### config.mk
export PLATFORM = ihp-sg13g2
export DESIGN_NAME = branch_resolve
export DESIGN_NICKNAME = d
export VERILOG_FILES = /design/src/rtl/branch_resolve_pkg.sv /design/src/rtl/branch_resolve_cond_eval.sv /design/src/rtl/branch_resolve.sv
export SDC_FILE = /design/constraint.sdc
export NUM_CORES = 1
export LEC_CHECK = 0
export BUFFER_PORTS_ARGS = -buffer_cell sg13g2_buf_2
export CELL_PAD_IN_SITES_DETAIL_PLACEMENT = 1
export CELL_PAD_IN_SITES_GLOBAL_PLACEMENT = 2
export CORE_MARGIN = 25
export CORE_UTILIZATION = 33
export DETAILED_ROUTE_END_ITERATION = 8
export PLACE_DENSITY_LB_ADDON = 0.05
export SLEW_MARGIN = 20
export SYNTH_ARGS = -nofsm -noshare
export SYNTH_HDL_FRONTEND = slang
export SYNTH_SLANG_ARGS = --single-unit
### constraint.sdc
create_clock -name clk -period 2.34 [get_ports clk]
set_input_delay 0.468 -clock clk [delete_from_list [all_inputs] [get_ports clk]]
set_output_delay 0.468 -clock clk [all_outputs]
set_load 0.05 [all_outputs]
### src/rtl/branch_resolve_pkg.sv
// Shared constants for branch resolution: opcodes, condition encodings, FSM states.
package branch_resolve_pkg;

  localparam int BR_PC_W = 16;

  localparam logic [3:0] OP_B  = 4'b1100;
  localparam logic [3:0] OP_BR = 4'b1101;

  localparam logic [2:0] CC_NE     = 3'b000;
  localparam logic [2:0] CC_EQ     = 3'b001;
  localparam logic [2:0] CC_GT     = 3'b010;
  localparam logic [2:0] CC_LT     = 3'b011;
  localparam logic [2:0] CC_GTE    = 3'b100;
  localparam logic [2:0] CC_LTE    = 3'b101;
  localparam logic [2:0] CC_OVFL   = 3'b110;
  localparam logic [2:0] CC_UNCOND = 3'b111;

  typedef enum logic [1:0] {
    S_IDLE       = 2'd0,
    S_WAIT_FLAGS = 2'd1,
    S_REDIRECT   = 2'd2,
    S_FLUSH      = 2'd3
  } state_e;

endpackage

### src/rtl/branch_resolve_cond_eval.sv
// Combinational condition-code evaluation against the Z/V/N flags.
module branch_cond_eval
  import branch_resolve_pkg::*;
(
  input  logic [2:0] i_ccc,
  input  logic       i_z,
  input  logic       i_v,
  input  logic       i_n,
  output logic       o_take
);

  always_comb begin
    o_take = 1'b0;
    case (i_ccc)
      CC_NE:     o_take = ~i_z;
      CC_EQ:     o_take = i_z;
      CC_GT:     o_take = ~i_z & ~i_n;
      CC_LT:     o_take = i_n;
      CC_GTE:    o_take = i_z | (~i_z & ~i_n);
      CC_LTE:    o_take = i_n | i_z;
      CC_OVFL:   o_take = i_v;
      CC_UNCOND: o_take = 1'b1;
      default:   o_take = 1'b0;
    endcase
  end

endmodule

### src/rtl/branch_resolve.sv
// Resolves B/BR branches: stalls on pending flag writes, then redirects fetch and flushes.
// Optional BRANCH_STATS_EN adds saturating taken/not-taken counters.
module branch_resolve
  import branch_resolve_pkg::*;
#(
  parameter int FLUSH_CYCLES = 2,
  parameter int PC_W         = BR_PC_W
) (
  input  logic            clk,
  input  logic            rst,
  input  logic            valid_in,
  input  logic [3:0]      opCode,
  input  logic [2:0]      ccc,
  input  logic [8:0]      imm9,
  input  logic [PC_W-1:0] pc_plus2,
  input  logic [PC_W-1:0] rs_data,
  input  logic            Zf,
  input  logic            Vf,
  input  logic            Nf,
  input  logic            flag_wr_pending,
  output logic            stall,
  output logic            redirect,
  output logic [PC_W-1:0] target,
  output logic            flush,
  output logic            taken
`ifdef BRANCH_STATS_EN
  ,
  output logic [15:0]     br_taken_cnt,
  output logic [15:0]     br_nt_cnt
`endif
);

  localparam logic [2:0] FLUSH_LOAD = 3'(FLUSH_CYCLES - 1);

  state_e          r_state;
  logic [2:0]      r_cnt;
  logic [PC_W-1:0] r_target;
  logic            r_redirect;
  logic            r_flush;
  logic            r_taken;

  logic            w_is_br;
  logic            w_wait;
  logic            w_resolve;
  logic            w_cond;
  logic            w_go;
  logic [PC_W-1:0] w_sext;
  logic [PC_W-1:0] w_target;

  assign w_is_br = valid_in & ((opCode == OP_B) | (opCode == OP_BR));
  assign w_wait  = w_is_br & flag_wr_pending & (ccc != CC_UNCOND);
  // Only IDLE/WAIT_FLAGS look at decode; REDIRECT/FLUSH cycles carry wrong-path instructions.
  assign w_resolve = ((r_state == S_IDLE) | (r_state == S_WAIT_FLAGS)) & w_is_br & ~w_wait;
  assign w_go      = w_resolve & w_cond;

  assign w_sext   = {{(PC_W-9){imm9[8]}}, imm9};
  assign w_target = (opCode == OP_BR) ? rs_data : pc_plus2 + {w_sext[PC_W-2:0], 1'b0};

  branch_cond_eval u_cond (
    .i_ccc  (ccc),
    .i_z    (Zf),
    .i_v    (Vf),
    .i_n    (Nf),
    .o_take (w_cond)
  );

  // Stall is combinational so decode holds in the same cycle; reset forces it low at once.
  assign stall = rst & (((r_state == S_IDLE) & w_wait) |
                        ((r_state == S_WAIT_FLAGS) & flag_wr_pending));

  assign redirect = r_redirect;
  assign taken    = r_taken;
  assign flush    = r_flush;
  assign target   = r_target;

  always_ff @(posedge clk or negedge rst) begin
    if (!rst) begin
      r_state    <= S_IDLE;
      r_cnt      <= 3'd0;
      r_target   <= '0;
      r_redirect <= 1'b0;
      r_taken    <= 1'b0;
      r_flush    <= 1'b0;
    end else begin
      r_redirect <= 1'b0;
      r_taken    <= 1'b0;
      case (r_state)
        S_IDLE, S_WAIT_FLAGS: begin
          if (w_go) begin
            r_state    <= S_REDIRECT;
            r_target   <= w_target;
            r_redirect <= 1'b1;
            r_taken    <= 1'b1;
            r_flush    <= 1'b1;
            r_cnt      <= FLUSH_LOAD;
          end else if ((r_state == S_IDLE) ? w_wait : flag_wr_pending) begin
            r_state <= S_WAIT_FLAGS;
          end else begin
            r_state <= S_IDLE;
          end
        end
        default: begin
          if (r_cnt == 3'd0) begin
            r_state <= S_IDLE;
            r_flush <= 1'b0;
          end else begin
            r_state <= S_FLUSH;
            r_cnt   <= r_cnt - 3'd1;
          end
        end
      endcase
    end
  end

`ifdef BRANCH_STATS_EN
  logic [15:0] r_tk_cnt;
  logic [15:0] r_nt_cnt;

  always_ff @(posedge clk or negedge rst) begin
    if (!rst) begin
      r_tk_cnt <= 16'd0;
      r_nt_cnt <= 16'd0;
    end else if (w_resolve) begin
      if (w_cond) begin
        if (r_tk_cnt != 16'hFFFF) r_tk_cnt <= r_tk_cnt + 16'd1;
      end else begin
        if (r_nt_cnt != 16'hFFFF) r_nt_cnt <= r_nt_cnt + 16'd1;
      end
    end
  end

  assign br_taken_cnt = r_tk_cnt;
  assign br_nt_cnt    = r_nt_cnt;
`endif

endmodule
==> Word-level counts from Yosys, hierarchy flattened <==
Cells that the tools add are included.
{ "totals": {"output_inout_bits": 20, "latch_bits": 0, "n_memories": 0, "mem_bits_rw": 0, "in_bits": 55, "register_bits": 23, "wordCells": 61, "mem_bits_ro": 0} }
{ "classes": {"n_mul": 0, "muxes": 15, "eq_ne": 13, "n_bitwise": 18, "order_cmp": 0, "reduce_logical": 8, "n_div": 0, "n_shift": 0, "n_addsub": 2} }
{ "op_table": {"columns": ["op", "count"], "rows": [
  ["adder 16 bit", 1],
  ["2-to-1 mux 16 bit", 1],
  ["equality test 3 bit, second input constant", 4],
  ["AND 1 bit", 10],
  ["2-to-1 mux 3 bit", 3],
  ["equality test 4 bit, second input constant", 2],
  ["one-hot mux 1 bit (8 select lines)", 1],
  ["2-to-1 mux 1 bit", 7],
  ["equality test 3 x 2 -> 1 bit, second input constant", 2],
  ["zero test 3 bit", 2],
  ["2-to-1 mux 2 bit", 3],
  ["AND reduction 2 bit", 3],
  ["OR 1 bit", 5],
  ["equality test 3 x 1 -> 1 bit, second input constant", 1],
  ["inequality test 3 bit, second input constant", 1],
  ["NOT 1 bit", 3],
  ["subtractor 3 x 1 -> 3 bit, second input constant", 1],
  ["equality test 2 x 1 -> 1 bit, second input constant", 1],
  ["zero test 2 bit", 1],
  ["inequality test 2 x 1 -> 1 bit, second input constant", 1],
  ["inequality test 2 bit, second input constant", 1],
  ["nonzero test 2 bit", 1],
  ["OR reduction 2 bit", 1]
]} }

==> Logic depth before layout (Yosys ltp) <==
Gate-level depths: netlist (run 1).
{ "logic_depth": {"word_depth": 10, "ltp_mapped": 9, "mapped_depth_nobuf": 8} }

==> Cells and area by module <==
Synthesis (run 1) repeated with hierarchy kept, for this count alone.
{ "unflattened": {"cells_unflattened": 242, "hier_area_um2": 3186.0} }
{ "by_module_without_submodules": {"columns": ["mod", "cells_per_inst", "n_inst", "area_each_um2", "seq_area_each_um2"], "rows": [
  ["branch_resolve", 231, 1, 3078.9, 1126.7],
  ["branch_cond_eval", 11, 1, 107.0, 0.0]
]} }

==> Worst setup path before layout (run 1) <==
No wires, ideal clock.
{ "synth_path": {"path_type": "input-to-output", "from": "input port opCode[1]", "to": "output port stall", "path_stages": 4, "n_path_buf": 0, "arrival_ps": 1217, "required_ps": 1872, "setup_slack_ps": 655, "cell_sequence": "inv_1 > and4_1 > a21oi_1 > nor3_1"} }
{ "synth_between": {"elab_chain_cells": 8, "elab_cells_between_ends": 9, "classes_between": "2 x eq/ne; 7 x bitwise"} }
{ "synth_rtl": {"columns": ["item", "line", "source"], "rows": [
  ["start: declaration", "branch_resolve.sv:12", "input logic [3:0] opCode,"],
  ["equality test 4 bit", "branch_resolve.sv:50", "assign w_is_br = valid_in & ((opCode == OP_B) | (opCode == OP_BR));"],
  ["OR 1 bit *", "branch_resolve.sv:50", null],
  ["AND 1 bit *", "branch_resolve.sv:50", null],
  ["AND 1 bit * (2 in series)", "branch_resolve.sv:51", "assign w_wait = w_is_br & flag_wr_pending & (ccc != CC_UNCOND);"],
  ["AND 1 bit *", "branch_resolve.sv:68", "assign stall = rst & (((r_state == S_IDLE) & w_wait) |"],
  ["OR 1 bit *", "branch_resolve.sv:68", null],
  ["AND 1 bit *", "branch_resolve.sv:68", null],
  ["end: declaration", "branch_resolve.sv:21", "output logic stall,"]
]} }
Mark *: on every way between the ends. The rest lies on a longest branch, timed or not.

==> Worst setup path in the final report (run 1) <==
{ "layout_path": {"from": "input port ccc[1]", "to": "register r_target[6] (netlist: target[6])"} }
{ "layout_between": {"elab_chain_cells": 6, "elab_cells_between_ends": 15, "classes_between": "8 x eq/ne; 1 x mux; 4 x bitwise; 2 x reduce/logical"} }
{ "layout_rtl": {"columns": ["item", "line", "source"], "rows": [
  ["start: declaration", "branch_resolve.sv:13", "input logic [2:0] ccc,"],
  ["inequality test 3 bit", "branch_resolve.sv:51", null],
  ["AND 1 bit", "branch_resolve.sv:51", null],
  ["NOT 1 bit", "branch_resolve.sv:53", "assign w_resolve = ((r_state == S_IDLE) | (r_state == S_WAIT_FLAGS)) & w_is_br & ~w_wait;"],
  ["AND 1 bit", "branch_resolve.sv:53", null],
  ["AND 1 bit *", "branch_resolve.sv:54", "assign w_go = w_resolve & w_cond;"],
  ["AND reduction 2 bit (no source line) *", null, null],
  ["end signal: assignment", "branch_resolve.sv:91", "r_target <= w_target;"],
  ["end: declaration", "branch_resolve.sv:37", "logic [PC_W-1:0] r_target;"]
]} }
Marked as above.
A chain may end at the register's enable or synchronous reset.

==> results of run 1 <==
==> worst paths after layout <==
path                              to  slack [ns]  cells after the start
hold reg to reg            target[2]        0.29                      2
max in group asynchronous  target[5]        1.35                      3
setup / recovery           target[6]        0.66                     10
min in group asynchronous   r_cnt[1]        0.70                      2
setup reg to reg           target[6]        1.15                      6
hold / removal             target[2]        0.29                      2
==> power breakdown <==
part	total, µW	switching (µW)	internal (µW)
Clock	163	83.0	80.1
Combinational	427	275	152
Sequential	695	35.7	659
==> final cells by class <==
cell class	instances	area (µm²)	share of cell area (%)
clock buffers	5	72.6	1.82
clock inverters	1	5.44	0.136
inverters	11	61.7	1.54
multi-input cells	193	1980	49.5
flip-flops and latches	23	1130	28.2
repair buffers	85	751	18.8
==> stage by stage <==
step           util [%]  cell area, µm²  worst slack [ns]  hold WS (ns)
2_1_floorplan         -            3230             0.655         0.276
3_3_place_gp       42.1            3920             0.485         0.271
3_5_place_dp       42.1            3920             0.464         0.280
4_1_cts            42.9            3990             0.666         0.292
5_1_grt            42.9            3990             0.523         0.318
6_report           42.9            3990             0.663         0.288
==> layout by cell type, fill, tap and decap left out, types with 5 or more instances in the layout <==
cell / instances
nor2b_1: 6
buf_4: 5
a22oi_1: 9
nand2_1: 23
a21oi_1: 18
nand3_1: 10
nor2_1: 24
and4_1: 6
o21ai_1: 28
inv_1: 11
xnor2_1: 16
nor3_1: 5
buf_2: 74
nand2b_1: 5
mux2_1: 9
a21o_1: 5
dfrbpq_1: 23
or2_1: 7
buf_1: 11
==> state kept, by name, summed over array words and instances, names as in the netlist <==
register / cells
target: 16
r_cnt: 3
r_state: 2
flush: 1
taken: 1
==> critical path, cell delays in order <==
cell      delay, ns
buf_2          0.08
nor2_1         0.04
a22oi_1        0.08
a22oi_1        0.08
a221oi_1       0.34
nand2_2        0.19
buf_1          0.17
buf_1          0.14
a21oi_1        0.09
a22oi_1        0.06
==> logic make-up (layout without fill, tap and decap cells) <==
| kind of cell | Yosys count | count (layout) | synth area share [%] |
|---|---|---|---|
| mux | 9 | 9 | 5.05 |
| simple gates | 100 | 100 | 27.4 |
| xor+xnor | 20 | 20 | 8.98 |
| flops | 23 | 23 | 34.9 |
| compound gates | 64 | 64 | 19.7 |
| buf+inv | 19 | 102 | 4.04 |
==> layer usage <==
layer   vias to the layer above  global-route usage, %  share of wire [%]
Metal4                        0                      0               0.19
Metal2                      811                   12.4                 55
Metal5                        -                      0                  0
Metal1                     1011                      -                  -
Metal3                        6                   8.31                 45
==> impl_metrics.yaml, run 1 <==
synth:
  synth-seq-cells: 23
  yosysTopAreaCell: "dfrbpq_1"
  synthFlopType: "dfrbpq_1"
  yosys-top-cells-area: "dfrbpq_1 35%, o21ai_1 7.9%, xnor2_1 7.2%"
  synth.most_common_cell: "o21ai_1"
  synthDominantCellAreaShare_pct: 34.9
  postSynthAreaPerCell_um2: 13.8
  ys_warn_count: 1
  synthCells: 235
  synth.net_count: 290
  synth.distinct_cells: 29
  syn_area_mm2: 0.00323
  ys_seq_area_share_pct: 34.9
  synth_top_cells_by_count: "28 x o21ai_1, 24 x nor2_1, 23 x dfrbpq_1, 23 x nand2_1, 18 x a21oi_1"
finish:
  drive_above_1_share_pct: 25.5
  layoutNonFillerInstCount: 318
  nets: 374
  fill_cells: 708
  area_growth_pct: 23.5
  n_antenna_cell: 0
sta:
  slew_violations: 0
  fin_skew_ns: 0.00207
  fmax_mhz: 596
  min_period_over_period_pct: 71.7
  min_period_ns: 1.68
  rsz0062_at_grt: "false"
  hold_violations: 0
  worstMarginPinSlew_ns: 0.355
  tns_ns: 0
  drv_fanout: 0
  setup_violations: 0
  relSlewSlack_pct: 85.8
critical_path:
  path_class: "input pin to register"
  start_kind: "input pin"
  worstSetupEndpointType: "register"
  r2r_start: "r_state[1]"
  crit_start: "ccc[1]"
  cp_data_required_time_ns: 2.41
  crit_arrival_ns: 1.74
  critPathMaxFanout: 7
floorplan:
  io_pins: 75
  rows: 25
  coreArea_mm2: 0.00930
  start_util_pct: 34.8
  die_h_um: 149
  die_w_um: 149
  die-area_mm2: 0.0222
  tapCellCount: 0
cts:
  clock_sinks: 23
  holdBufCountCts: 0
  cts_tree: "done"
  post-cts-setup-buffer-count: 0
  clockBufferDepth: 2
  cts_inserted_buffers: 5
  h-tree-depth: 2
  cts-root-buf: "buf_4"
  path_clk_slew_ns: 0.04
  cts_resized: 0
  clk_latency_ns: 0.19
routing:
  drc: 0
  wl_um: 8270
  wl_metal3_um: 3700
  routed_via_density: 5.75
  vias: 1828
  drt_pass1_iterations: 4
  wire_per_inst_um: 26.0
  drt-metal2-wl_um: 4550
  ant_nets: 0
  wl_metal4_um: 16
  drt_iter0_drc: 101
pwr:
  leakagePower_uw: 0.317
  ir_drop_uv: 16300
  power_density_mw_per_mm2: 322
  p_total_uw: 1290
placement:
  place_inst: 312
  dp_hpwl_um: 7240
  io_buffers: 74
  place_congestion: 0.536
global_route:
  grt_pass1_vias: 2046
  grt_use_total_pct: 5.07
  overflow: 0
  grt_start_max_net_pins: 9
  antenna_found_initial: 0
  grt_pass1_wl_um: 12800
min_path:
  hp-class: "register to register"
  hold_path.startpoint: "target[2]"
status:
  status: "finished, final reports clean"
flow_run:
  max_cap_viol_count: 0
No activity file was read; power rests on OpenSTA's default activity.
==> run 2: changes to the inputs <==
CORE_UTILIZATION = 30   (was 33)
clock period = 1.6 ns   (was 2.34 ns; I/O delays follow)
==> run 2 against run 1 <==
Net effect:
- utilization fell by 4.0 points
- via count rose by 2.8%
- sequential cell count did not move
- non-clock buffer count rose by 14
- hold slack got worse by 0.0022 ns
- cell area rose by 2.7%
- wire length rose by 3.5%
- combinational power rose by 49%
- die area rose by 6.6%
- final cell count rose by 4.4%
- critical endpoint is now target[10]
- largest power group unchanged
==> impl_metrics.yaml, run 2 (synthesized netlist as in run 1, its figures left out) <==
routing:
  wire_per_inst_um: 25.8
  wl_um: 8550
  drt_pass1_iterations: 5
  ant_nets: 0
  routed_via_density: 5.66
  vias: 1879
  drt_iter0_drc: 102
  drc: 0
placement:
  dpl_worst_slack_ns: -0.0255
  io_buffers: 74
  dp_hpwl_um: 7470
  place_congestion: 0.529
sta:
  min_period_ns: 1.43
  whs_ns: 0.286
  fin_skew_ns: 0.00161
  worstMarginPinSlew_ns: 0.250
  relSlewSlack_pct: 90.0
  tns_ns: 0
  fmax_mhz: 701
  setup_violations: 0
  drv_fanout: 0
  slew_violations: 0
  rsz0062_at_grt: "false"
  min_period_over_period_pct: 89.2
  postLayoutSetupSlackWorst_ns: 0.173
  hold_violations: 0
finish:
  area_growth_pct: 26.8
  n_antenna_cell: 0
  multiInputGateArea_mm2: 0.00198
  nets: 388
  mostFrequentLayoutCell: "buf_2"
  most-common-layout-cells: "77 x buf_2, 28 x o21ai_1, 24 x nor2_1, 23 x nand2_1, 23 x dfrbpq_1"
  final_util_pct: 38.9
  seq_area_mm2: 0.00113
  largest_register_ff_count: 16
  fill_cells: 798
  drive_above_1_share_pct: 25.3
cts:
  path_clk_slew_ns: 0.04
  cts_inserted_buffers: 5
  h-tree-depth: 2
  clockBufferDepth: 2
  cts_resized: 0
  clk_latency_ns: 0.19
  cts-root-buf: "buf_4"
  post-cts-setup-buffer-count: 0
  holdBufCountCts: 0
  cts_tree: "done"
  clock_sinks: 23
global_route:
  overflow: 0
  grt_use_total_pct: 4.92
  antenna_found_initial: 0
  grt_start_max_net_pins: 9
  grt_pass1_vias: 2097
  grt_pass1_wl_um: 13400
pwr:
  p_total_uw: 1890
  power_density_mw_per_mm2: 460
  leakagePower_uw: 0.390
  ir_drop_uv: 3970
floorplan:
  coreArea_mm2: 0.0105
  die-area_mm2: 0.0237
  io_pins: 75
  die_h_um: 154
  die_w_um: 154
  tapCellCount: 0
  start_util_pct: 30.7
  rows: 27
critical_path:
  path_cells: "buf_2 > or2_1 > nand4_1 > nand4_1 > a21o_1 > nand2_1 > mux2_1 > xnor2_1 > o21ai_1"
  critPathMaxFanout: 5
  max_stage_delay_ns: 0.24
  start_kind: "input pin"
  crit_arrival_ns: 1.49
  cpMostUsedCell: "nand4_1"
  worstSetupEndpointType: "register"
  slowest_stage: "nand4_1"
  cp_data_required_time_ns: 1.66
  path_class: "input pin to register"
status:
  status: "finished, final reports clean"
flow_run:
  max_cap_viol_count: 0
min_path:
  hp-class: "register to register"
run 2: stage by stage:
stage               std cells  cell area, µm²
detailed placement        326            4020
global route              332            4100
CTS                       332            4100
floorplan                 235            3230
finish                    332            4100
global placement          326            4020
run 2: worst max-delay path, delay by kind of cell:
kind                      cells  cell delay (ns)
and+or+nand+nor               4             0.53
AOI/OAI and AO/OA             2             0.27
muxes                         1             0.19
xor gates and xnor gates      1             0.10
buffers and inverters         1             0.08
run 2: area by class of cell:
class                      count  area share (%)
clock buffer                   5            1.77
sequential                    23            27.5
clock inverter                 1           0.133
multi-input combinational    193            48.2
inverter                      11            1.50
timing repair buffer          99            20.9
run 2: worst paths after layout:
kind	startpoint	end	slack (ns)	depth (start not counted)
max	pc_plus2[3]	target[10]	0.17	9
min	target[0]	target[0]	0.29	2
max reg2reg	r_state[1]	target[6]	0.57	6
min reg2reg	target[0]	target[0]	0.29	2
max in group asynchronous	rst	target[5]	0.74	3
min in group asynchronous	rst	r_state[0]	0.33	1
run 2: routing by layer:
layer / wire length (µm) / vias to the layer above / GRT usage, %
Metal1: - / 1038 / -
Metal2: 4800 / 835 / 12.7
Metal3: 3700 / 6 / 7.59
Metal4: 47 / 0 / 0
Metal5: 0 / - / 0
run 2: power breakdown:
part | internal, µW | total [µW] | switching, µW
logic | 228 | 635 | 407
clock network | 117 | 237 | 120
registers | 964 | 1010 | 49.7
==> run 3: changes to the inputs <==
RECOVER_POWER = 25   (was not set)
==> run 3 against run 2 <==
Net effect:
- via count hardly changed
- sequential power hardly changed
- sequential cell count stayed put
- final cell count stayed put
- global-route usage stayed put
- highest routed layer unchanged
- setup slack worse by 0.0011 ns
- non-clock buffer count stayed put
- wire length hardly changed
- maximum frequency hardly changed
==> impl_metrics.yaml, run 3 (synthesized netlist as in run 1, its figures left out) <==
critical_path:
  crit_arrival_ns: 1.49
  cp_data_required_time_ns: 1.66
  path_class: "input pin to register"
  start_kind: "input pin"
  slowest_stage: "nand4_1"
  critPathTopFamily: "simple AND/OR/NAND/NOR gates"
  path_buf_inv: 1
  rrSetupSlack_ns: 0.57
  critPathMaxFanout: 5
  cpMostUsedCell: "nand4_1"
  max_stage_delay_ns: 0.24
  worstSetupEndpointType: "register"
  path_cells: "buf_2 > or2_1 > nand4_1 > nand4_1 > a21o_1 > nand2_1 > mux2_1 > xnor2_1 > o21ai_1"
finish:
  most-common-layout-cells: "75 x buf_2, 28 x o21ai_1, 24 x nor2_1, 24 x buf_1"
  mostFrequentLayoutCell: "buf_2"
  area_growth_pct: 26.7
  drive_above_1_share_pct: 24.7
  n_antenna_cell: 0
  multiInputGateArea_mm2: 0.00198
  largest_register_ff_count: 16
  seq_area_mm2: 0.00113
  fill_cells: 797
  layoutNonFillerInstCount: 332
  nets: 388
cts:
  cts_tree: "done"
  clock_sinks: 23
  clk_latency_ns: 0.19
  cts_resized: 0
  path_clk_slew_ns: 0.04
  holdBufCountCts: 0
  h-tree-depth: 2
  cts_inserted_buffers: 5
  post-cts-setup-buffer-count: 0
  clockBufferDepth: 2
  cts-root-buf: "buf_4"
global_route:
  grt_pass1_vias: 2097
  antenna_found_initial: 0
  grt_use_total_pct: 4.92
  grt_start_max_net_pins: 9
  grt_pass1_wl_um: 13400
  overflow: 0
placement:
  place_congestion: 0.529
  place_inst: 326
  dp_hpwl_um: 7470
  io_buffers: 74
sta:
  setup_violations: 0
  rsz0062_at_grt: "false"
  fmax_mhz: 700
  worstMarginPinSlew_ns: 0.250
  fin_skew_ns: 0.00161
  min_period_over_period_pct: 89.3
  hold_violations: 0
  relSlewSlack_pct: 90.0
  drv_fanout: 0
  slew_violations: 0
  min_period_ns: 1.43
floorplan:
  die_w_um: 154
  rows: 27
  tapCellCount: 0
  start_util_pct: 30.7
  coreArea_mm2: 0.0105
  die_h_um: 154
  die-area_mm2: 0.0237
  io_pins: 75
routing:
  wire_per_inst_um: 25.7
  drt_iter0_drc: 101
  wl_um: 8550
  routed_via_density: 5.66
  drt-metal2-wl_um: 4800
  ant_nets: 0
  vias: 1878
  top_layer: "Metal4"
  drc: 0
  wl_metal4_um: 47
  wl_metal3_um: 3700
  drt_pass1_iterations: 5
pwr:
  ir_drop_uv: 3970
  comb_power_share_pct: 33.6
  p_total_uw: 1880
  p_sw_uw: 576
  power_frac_clock_pct: 12.6
  seq_power_share_pct: 53.8
  p_sw_share_pct: 30.6
  power_density_mw_per_mm2: 460
  leakagePower_uw: 0.390
  intPower_uw: 1310
status:
  status: "finished, final reports clean"
min_path:
  hp-class: "register to register"
flow_run:
  max_cap_viol_count: 0
## run 3: cell types whose count changed in the layout (fill, tap and decap cells not counted)
cell,change
buf_1,+2
buf_2,-2
## run 3: cell type report
class                           instances  share of cell area [%]
Clock inverter                          1                   0.133
Sequential cell                        23                    27.5
Timing Repair Buffer                   99                    20.9
Multi-Input combinational cell        193                    48.2
Inverter                               11                    1.51
Clock buffer                            5                    1.77
## run 3: tightest hold or removal path, stage by stage (launching register included)
cell      delay, ns
dfrbpq_1       0.18
nand2_1        0.04
o21ai_1        0.04
## run 3: worst paths after layout
check | from | to | depth (start not counted)
worst min register to register | target[0] | target[0] | 2
worst max register to register | r_state[1] | target[6] | 6
min in group asynchronous | rst | r_state[0] | 1
worst max-delay path | pc_plus2[3] | target[10] | 9
worst min-delay path | target[0] | target[0] | 2
max in group asynchronous | rst | target[5] | 3
## run 3: through the flow
stage	util [%]	cell area [µm²]	setup slack, ns	hold slack, ns	TNS (ns)
after floorplan	-	3230	0.209	0.276	0
after global placement	38.2	4020	-0.0262	0.272	-0.0262
after detailed placement	38.2	4020	-0.0255	0.279	-0.0904
after CTS	38.9	4100	0.173	0.292	0
after global routing	38.9	4100	0.0464	0.308	0
final	38.9	4100	0.172	0.286	0
## run 3: metal layers
| metal | GRT usage, % | vias up |
|---|---|---|
| Metal2 | 12.7 | 834 |
| Metal5 | 0 | - |
| Metal4 | 0 | 0 |
| Metal1 | - | 1038 |
| Metal3 | 7.59 | 6 |
## run 3: power groups by stage
stage	registers, µW	logic [µW]	clock network, µW
after global routing	1030	695	269
after floorplan	1220	204	0
final	1010	633	237
after detailed placement	1030	647	0
after global placement	1020	644	0
after CTS	1020	648	247
